==> src/rtl/gba_audio_sequencer.sv <==
// gba_audio_sequencer: 512 Hz PSG frame sequencer plus mixer sample-rate divider.
// Define GBA_AUDIO_SEQ_FAST_SIM_EN to shorten the frame divider by 256x for simulation.
module gba_audio_sequencer #(
    parameter int CLK_DIV_512     = 32768,
    parameter int SAMPLE_BASE_DIV = 512
) (
    input  logic       gba_clk,
    input  logic       reset,
    input  logic       master_en,
    input  logic       seq_restart,
    input  logic [1:0] bias_res,
    output logic       step_strobe,
    output logic [2:0] step,
    output logic       length_tick,
    output logic       sweep_tick,
    output logic       env_tick,
    output logic       sample_tick,
    output logic [1:0] res_active
);
    localparam int DW = $clog2(CLK_DIV_512);
    localparam int SW = $clog2(SAMPLE_BASE_DIV);
`ifdef GBA_AUDIO_SEQ_FAST_SIM_EN
    localparam int FRAME_DIV = CLK_DIV_512 / 256;
`else
    localparam int FRAME_DIV = CLK_DIV_512;
`endif

    logic [DW-1:0] div_cnt;
    logic [SW-1:0] sample_cnt;
    logic [SW-1:0] sample_last;
    logic [2:0]    next_step;
    logic          frame_tc;
    logic          sample_tc;

    // The sample period is a power-of-two base shifted down, so its last count shifts too.
    always_comb begin
        next_step   = step + 3'd1;
        frame_tc    = div_cnt == DW'(FRAME_DIV - 1);
        sample_last = SW'(SAMPLE_BASE_DIV - 1) >> res_active;
        sample_tc   = sample_cnt == sample_last;
    end

    // Master disable and restart park the sequencer so the next fired step is 0.
    always_ff @(posedge gba_clk) begin
        if (reset || !master_en || seq_restart) begin
            div_cnt     <= '0;
            step        <= 3'd7;
            step_strobe <= 1'b0;
            length_tick <= 1'b0;
            sweep_tick  <= 1'b0;
            env_tick    <= 1'b0;
        end else begin
            div_cnt     <= frame_tc ? '0 : div_cnt + 1'b1;
            step        <= frame_tc ? next_step : step;
            step_strobe <= frame_tc;
            length_tick <= frame_tc & ~next_step[0];
            sweep_tick  <= frame_tc & (next_step == 3'd2 || next_step == 3'd6);
            env_tick    <= frame_tc & (next_step == 3'd7);
        end
    end

    // Resolution is only adopted at a period boundary, so no period is ever cut or stretched.
    always_ff @(posedge gba_clk) begin
        if (reset) begin
            sample_cnt  <= '0;
            sample_tick <= 1'b0;
            res_active  <= 2'd0;
        end else begin
            sample_cnt  <= sample_tc ? '0 : sample_cnt + 1'b1;
            sample_tick <= sample_tc;
            res_active  <= sample_tc ? bias_res : res_active;
        end
    end
endmodule

==> config.mk <==
export PLATFORM = asap7
export DESIGN_NAME = gba_audio_sequencer
export DESIGN_NICKNAME = d
export VERILOG_FILES = /design/src/rtl/gba_audio_sequencer.sv
export SDC_FILE = /design/constraint.sdc
export NUM_CORES = 1
export LEC_CHECK = 0
export BUFFER_PORTS_ARGS = -buffer_cell BUFx2_ASAP7_75t_R
export CAP_MARGIN = 20
export CORE_MARGIN = 1
export CORE_UTILIZATION = 51
export CORNER = WC
export DETAILED_ROUTE_END_ITERATION = 8
export GPL_TIMING_DRIVEN = 0
export PLACE_DENSITY = 0.83
export SYNTH_ARGS = -nofsm -noshare
export SYNTH_HDL_FRONTEND = slang
export SYNTH_SLANG_ARGS = --single-unit
==> constraint.sdc <==
# times in ps, capacitances in fF
create_clock -name gba_clk -period 620 [get_ports gba_clk]
set_input_delay 124 -clock gba_clk [delete_from_list [all_inputs] [get_ports gba_clk]]
set_output_delay 124 -clock gba_clk [all_outputs]
set_load 5 [all_outputs]
# After elaboration in Yosys (flattened, before gate mapping)
# Index checks and enable logic that the tools add are counted.
[word_totals]
reg_bits = 34
output_inout_bits = 10
word_cells = 28
[op_classes]
add_sub_neg = 3
n_eq_ne = 5
shifts = 1
bitwise_logic = 4
reduce_logical = 6
[op_table]
columns = ["op", "count"]
rows = [
  ["adder 15 x 1 -> 15 bit, second input constant", 1],
  ["equality test 15 bit, second input constant", 1],
  ["adder 9 x 1 -> 9 bit, second input constant", 1],
  ["equality test 9 bit", 1],
  ["right shift 9 x 2 -> 9 bit, first input constant", 1],
  ["equality test 3 bit, second input constant", 2],
  ["OR reduction 2 bit", 2],
  ["adder 3 x 1 -> 3 bit, second input constant", 1],
  ["bitwise AND 1 bit", 3],
  ["equality test 3 x 2 -> 1 bit, second input constant", 1],
  ["logical OR 1 bit", 3],
  ["zero test 1 bit", 1],
  ["NOT 1 bit", 1],
]

# Depth between registers and ports, before layout
# Gate-level depths: netlist (run 1).
[logic_depth]
depth_word = 4
mapped_depth = 7
mapped_depth_nobuf = 5

# Worst setup path before layout (run 1)
# Ideal clock, no wire load.
[synth_timing]
path_type = "register to register"
start = "register div_cnt[0]"
end = "register env_tick"
setup_time_ps = 30.0
arrival_ps = 433.4
path_slack_ps = 156.6
path_stages_with_launch = 8
n_path_buf = 2
period_less_slack_ps = 463.4
path_cell_list = "DFFHQNx1 -> OR5x1 -> BUFx3 -> OR3x1 -> OR4x1 -> BUFx6f -> NOR2x2 -> AND4x2"
[synth_between]
elab_chain_len = 2
[synth_lines]
columns = ["item", "line_no", "source"]
rows = [
  ["start, declared", "28", "logic [DW-1:0] div_cnt;"],
  ["start signal, assigned", "53", "div_cnt <= frame_tc ? '0 : div_cnt + 1'b1;"],
  ["equality test 15 bit", "38", "frame_tc = div_cnt == DW'(FRAME_DIV - 1);"],
  ["bitwise AND 1 bit", "58", "env_tick <= frame_tc & (next_step == 3'd7);"],
  ["end signal, assigned", "58", ""],
  ["end, declared", "16", "output logic env_tick,"],
]
# Every way passes these cells.
# A chain may end at the register's enable or synchronous reset.

# Worst setup path after layout (run 1)
# Ends and elaborated chain as after synthesis.

==> reports/results.tsv, run 1 <==
stage	metric	value	unit
pwr	p_leak	280	nW
cts	cts_tree	built	
global_routing	grt_pass1_vias	1228	
place	place_congestion	0.463	
sta	final.setup.worst_slack	127	ps
yosys	ys_ff_latch	34	
sta	worst_pin_slew	103	ps
detailed_routing	ant_nets	0	
yosys	synthesis.area	20.1	um2
layout	final_common_cell	DFFHQNx1	
detailed_routing	num_vias	1241	
yosys	seq_area_frac_synth	0.493	
flow_run	drv_cap	0	
global_routing	grt_max_degree	10	
critical_path	reg2reg_setup_slack	127	ps
cts	post-cts-setup-buffer-count	0	
die	die_h	8.28	um
sta	fmax	2.03	GHz
critical_path	cpMaxStageDelayCell	DFFHQNx1	
yosys	yosysUniqueCellTypes	22	
pwr	clkPwrFrac	0.303	
critical_path	critPathLaunchType	flip-flop	
critical_path	worstSetupPathType	flip-flop to flip-flop	
detailed_routing	first_pass_iters	3	
sta	relSlewSlack	0.678	
global_routing	grt.overflow.total	0	
cts	clk_latency	74	ps
layout	nNetsFinal	172	
outcome	outcome	finished, final reports clean	
place	post_dp_cell_area	22.5	um2
pwr	p_comb_frac	0.033	
cts	cts_made_buffers	5	
detailed_routing	drt_iter0_markers	7	
yosys	synth_area_leaders	DFFHQNx1, AND3x1, NAND2x1	
place	io_buffers	15	
worst_hold_path	min_path_type	input pin to flip-flop	
cts	cts_max_path_buffers	2	
cts	postCtsHoldBufs	0	
pwr	power_report.internal_total	0.0613	mW
pwr	switching_share	0.213	
cts	clk_pin_slew	44	ps
sta	hold_viol_final	0	
layout	fin_cells	209	
critical_path	arrival	546	ps
place	dp_cells	203	
die	die_x	8.28	um
die	core	36.9	um2
yosys	synth_fp_nets	150	
layout	layout-drive-gt1-share	0.273	
detailed_routing	routed_wl	287	um
yosys	syn_avg_cell_area	0.140	um2
layout	final_area	23.0	um2
detailed_routing	vias_per_cell	5.94	
critical_path	crit_path_end_kind	flip-flop	
global_routing	grt_use_total	0.0586	
sta	fin_crit_sh	0.795	
layout	utilization	0.623	
die	pin_count	16	
die	die-area	68.6	um2
critical_path	crit_fanout	7	
sta	final_max_slew_viol_count	0	
pwr	pwr_density_cell	3400	nW/um2
place	dp_worst_setup_slack	135	ps
cts	cts_htree_levels	2	
pwr	p_total	0.0782	mW
critical_path	worst_ep_required_time	673	ps
layout	final_cell_mix	DFFHQNx1, AND3x1, BUFx2	
global_routing	grt_pass1_wl	510	um
pwr	seq_power_share	0.664	
sta	timing.hold.ws	68.4	ps
yosys	yosys.area.top_type	DFFHQNx1	
layout	n_antenna_cell	0	
yosys	syn_inst	144	
sta	fin_crit	493	ps
sta	fin_skew	6.99	ps
sta	rsz0062_at_grt	false	
sta	setup_viol	0	
cts	cts-root-buf	BUFx2	
yosys	synthDominantCellAreaShare	0.493	
detailed_routing	route.detailed.drc	0	
place	dp_hpwl	224	um
critical_path	crit_path_cell_trace	OR5x1, BUFx3, OR3x1, OR4x1, BUFx6f, NOR2x2, AND4x2	
die	rows	22	
critical_path	cpPeakStageDelay	110	ps
cts	ctsResizeCount	0	
die	start_util	0.545	
pwr	ir_worst_vdd	1060	uV
sta	setup_tns	0	ps
yosys	yosysWarnings	1	
layout	area_delta_synth_final	14.2	%
cts	clock_sinks	34	
pwr	switching_power	0.0166	mW
detailed_routing	wl_per_cell	1.37	um
==> critical path, delay by kind of cell (launching register included) <==
| kind | cells | cell delay (ps) |
|---|---|---|
| buf+inv | 2 | 76 |
| flops | 1 | 110 |
| simple gates | 5 | 284 |
==> synth_stat cells (all sizes together) <==
library cell / number
NAND2: 11
OR2: 5
OA211: 3
AND2: 4
BUF: 2
OAI21: 7
AOI211: 2
INV: 18
OR4: 2
AND3: 24
DFFHQN: 34
XOR2: 5
OR3: 10
AO21: 4
OR5: 3
XNOR2: 3
AND5: 1
AND4: 3
NOR2: 3
==> final timing paths <==
path                               from                    endpoint  depth (start not counted)
hold / removal                    reset  res_active[0]$_SDFFE_PP0P_                          2
hold reg to reg   div_cnt[7]$_SDFF_PP0_       div_cnt[7]$_SDFF_PP0_                          2
setup / recovery  div_cnt[0]$_SDFF_PP0_         env_tick$_SDFF_PP0_                          7
setup reg to reg  div_cnt[0]$_SDFF_PP0_         env_tick$_SDFF_PP0_                          7
==> power by group through the flow <==
stage	clock network, mW	registers (mW)	logic, mW
after floorplan	0	0.0541	0.00182
after global placement	0	0.0541	0.00251
after detailed placement	0	0.0542	0.00256
after CTS	0.0242	0.0520	0.00258
after global routing	0.0257	0.0520	0.00269
final	0.0237	0.0520	0.00257
==> registers in the layout, indices dropped and copies added (netlist names) <==
name / cells
div_cnt: 15
sample_cnt: 9
step: 3
res_active: 2
env_tick: 1
length_tick: 1
sample_tick: 1
step_strobe: 1
sweep_tick: 1
==> kinds of logic (layout without fill, tap and decap cells) <==
group,Yosys count,count (layout),synth area share
XOR/XNOR,8,8,0.0638
AO/OA/AOI/OAI,16,16,0.0928
AND/OR/NAND/NOR,66,66,0.300
buffers and inverters,20,41,0.0507
flip-flops,34,34,0.493
==> cell type report <==
class                           count  area [um2]
Inverter                           18       0.787
Sequential cell                    34        9.91
Multi-Input combinational cell     90        9.19
Clock buffer                        6       0.481
Timing Repair Buffer               15        1.09
Buffer                              2       0.233
Tap cell                           44        1.28
Fill cell                         200        13.9
==> layer usage <==
metal / GRT usage / routed length (um)
M6: 0 / 0
M7: 0 / 0
M4: 0.0286 / 21
M3: 0.114 / 142
M2: 0.121 / 111
M5: 0.0224 / 11
(Power assumes the default switching activity.)
==> run 2: changes to the inputs <==
ABC_AREA = 1   (was not set)
PLACE_DENSITY = 0.85   (was 0.83)
clock period = 444 ps   (was 620 ps; I/O delays follow)
==> reports/results.tsv, run 2 <==
stage	metric	value	unit
die	start_util	0.521	
die	core	49.7	um2
global_routing	grt.overflow.total	0	
detailed_routing	first_pass_iters	2	
yosys	synth_fp_nets	190	
die	pin_count	16	
yosys	synth-compound-area-share	0.0863	
cts	cts_max_path_buffers	2	
sta	final_max_slew_viol_count	0	
yosys	yosysUniqueCellTypes	24	
yosys	synth_top_flop_cell	DFFHQNx1	
outcome	outcome	finished, final reports clean	
global_routing	grt_pass1_wl	551	um
yosys	synthXorXnorAreaFrac	0.112	
layout	largestRegisters	div_cnt x15, sample_cnt x9, step x3	
layout	fillers	243	
detailed_routing	num_vias	1387	
cts	cts_made_buffers	5	
layout	area_delta_synth_final	13.4	%
yosys	synthSimpleGateAreaFrac	0.349	
yosys	synth_area_leaders	DFFHQNx1, NOR2x1, XOR2x2	
yosys	synthArstFlopShare	0	
sta	fmax	2.44	GHz
sta	relSlewSlack	0.618	
place	io_buffers	15	
layout	regArea	9.91	um2
global_routing	grt_use_total	0.0539	
cts	cts_tree	built	
worst_hold_path	min_path_type	input pin to flip-flop	
yosys	seq_area_frac_synth	0.384	
critical_path	critPathLaunchType	flip-flop	
critical_path	crit_fanout	10	
layout	final_cell_mix	DFFHQNx1, NOR2x1, INVx1	
detailed_routing	routed_wl	302	um
sta	setup_viol	0	
layout	fin_cells	259	
critical_path	reg2reg_to	div_cnt[14]$_SDFF_PP0_	
critical_path	worstSetupStartpoint	div_cnt[0]$_SDFF_PP0_	
cts	clk_latency	78	ps
detailed_routing	drt_iter0_markers	3	
cts	cts-root-buf	BUFx2	
flow_run	drv_cap	0	
sta	setup_tns	0	ps
yosys	yosysMostFrequentCell	DFFHQNx1	
yosys	synth_common_cells	DFFHQNx1, NOR2x1, INVx1	
critical_path	crit_family	simple AND/OR/NAND/NOR gates	
pwr	ir_worst_vdd	915	uV
cts	post-cts-setup-buffer-count	0	
critical_path	reg2reg_setup_slack	34	ps
layout	utilization	0.590	
layout	nNetsFinal	212	
layout	layout-drive-gt1-share	0.295	
layout	n_antenna_cell	0	
cts	clock_sinks	34	
yosys	synthAdderAreaFrac	0	
cts	ctsResizeCount	0	
sta	fin_skew	8.64	ps
yosys	synthesis.area	25.9	um2
pwr	p_total	0.126	mW
critical_path	cp.depth	7	
layout	multi_input_area	14.1	um2
layout	largest-register	div_cnt	
critical_path	critPathCapture	div_cnt[14]$_SDFF_PP0_	
detailed_routing	wl_per_cell	1.17	um
detailed_routing	ant_nets	0	
pwr	pwr_density_cell	4300	nW/um2
critical_path	crit_top_cell	NAND2x2	
die	die_x	9.12	um
critical_path	cpPeakStageDelay	110	ps
critical_path	reg2reg_depth	7	
detailed_routing	vias_per_cell	5.36	
layout	largest_reg_flops	15	
sta	hold_viol_final	0	
critical_path	r2r_start	div_cnt[0]$_SDFF_PP0_	
critical_path	worst_ep_required_time	498	ps
critical_path	arrival	464	ps
critical_path	cp_num_buf_inv	1	
global_routing	grt_max_degree	12	
cts	clk_pin_slew	52	ps
place	dp_cells	251	
place	dp_hpwl	239	um
yosys	ys_ff_latch	34	
yosys	syn_inst	184	
layout	final_common_cell	DFFHQNx1	
critical_path	crit_path_end_kind	flip-flop	
sta	worst_pin_slew	122	ps
global_routing	grt_pass1_vias	1413	
yosys	syn_avg_cell_area	0.140	um2
die	rows	26	
cts	cts_htree_levels	2	
die	die_h	9.12	um
yosys	synthDominantCellAreaShare	0.384	
yosys	yosys.area.top_type	DFFHQNx1	
critical_path	cpMaxStageDelayCell	DFFHQNx1	
pwr	p_leak	331	nW
yosys	synth_comb_area_leader	simple AND/OR/NAND/NOR gates	
sta	rsz0062_at_grt	false	
die	die-area	83.2	um2
critical_path	worstSetupPathType	flip-flop to flip-flop	
place	place_congestion	0.502	
detailed_routing	route.detailed.drc	0	
cts	postCtsHoldBufs	0	
critical_path	crit_path_cell_trace	NOR2x2, NAND3x2, NOR3x2, NAND2x2, NAND2x2, BUFx12f, AOI21x1	
sta	fin_crit_sh	0.923	
sta	fin_crit	410	ps
yosys	yosysWarnings	1	
==> run 2: cell types whose count changed after synthesis, sizes merged, moves of 5 or more <==
cell,previous run,this run
AND3,24,5
AOI21,0,7
INV,18,30
NAND2,11,17
NAND3,0,14
NOR2,3,36
OR2,5,0
OR3,10,2
XOR2,5,13
==> run 2: worst min path at each step <==
stage	from	cells after the start	to
2_1_floorplan	reset	1	res_active[0]$_SDFFE_PP0P_
5_1_grt	reset	2	res_active[1]$_SDFFE_PP0P_
4_1_cts	reset	2	res_active[0]$_SDFFE_PP0P_
3_3_place_gp	sample_cnt[4]$_SDFF_PP0_	2	sample_cnt[4]$_SDFF_PP0_
6_report	reset	2	res_active[0]$_SDFFE_PP0P_
3_5_place_dp	step[2]$_SDFFE_PP1P_	2	env_tick$_SDFF_PP0_
==> run 2: kinds of logic after synthesis <==
| group | count (synthesis) |
|---|---|
| compound gates | 20 |
| xor+xnor | 18 |
| buf+inv | 33 |
| flops | 34 |
| simple gates | 79 |
==> run 2: final cells by class <==
type                       instances  area share
tap                               52      0.0517
clock inverter                     1     0.00249
inverter                          30      0.0473
buffer                             3      0.0144
multi-input combinational        117       0.482
sequential                        34       0.338
clock buffer                       7      0.0264
timing repair buffer              15      0.0373
==> run 2: metrics by stage <==
stage                     hold WS, ps  worst slack [ps]  instance area, um2
after floorplan                  80.1              72.8                25.9
after global routing             17.0              17.2                29.3
final                            22.7              34.3                29.3
after global placement           96.9              48.3                28.5
after CTS                        20.7              31.9                29.3
after detailed placement         99.0              40.8                28.5
==> run 2: layer usage <==
metal  track usage  vias up  share of wire  routed length, um
M7               0        -              0                  0
M6               0        0              0                  0
M5          0.0290        0          0.046                 14
M4          0.0206       21          0.053                 16
M3           0.110       37           0.51                155
M2           0.103      726           0.38                115
M1               -      603              -                  -
==> run 2: where the power goes <==
part	switching, mW	total, mW	internal, mW
Sequential	0.000761	0.0724	0.0716
Clock	0.0238	0.0483	0.0245
Combinational	0.00263	0.00530	0.00245
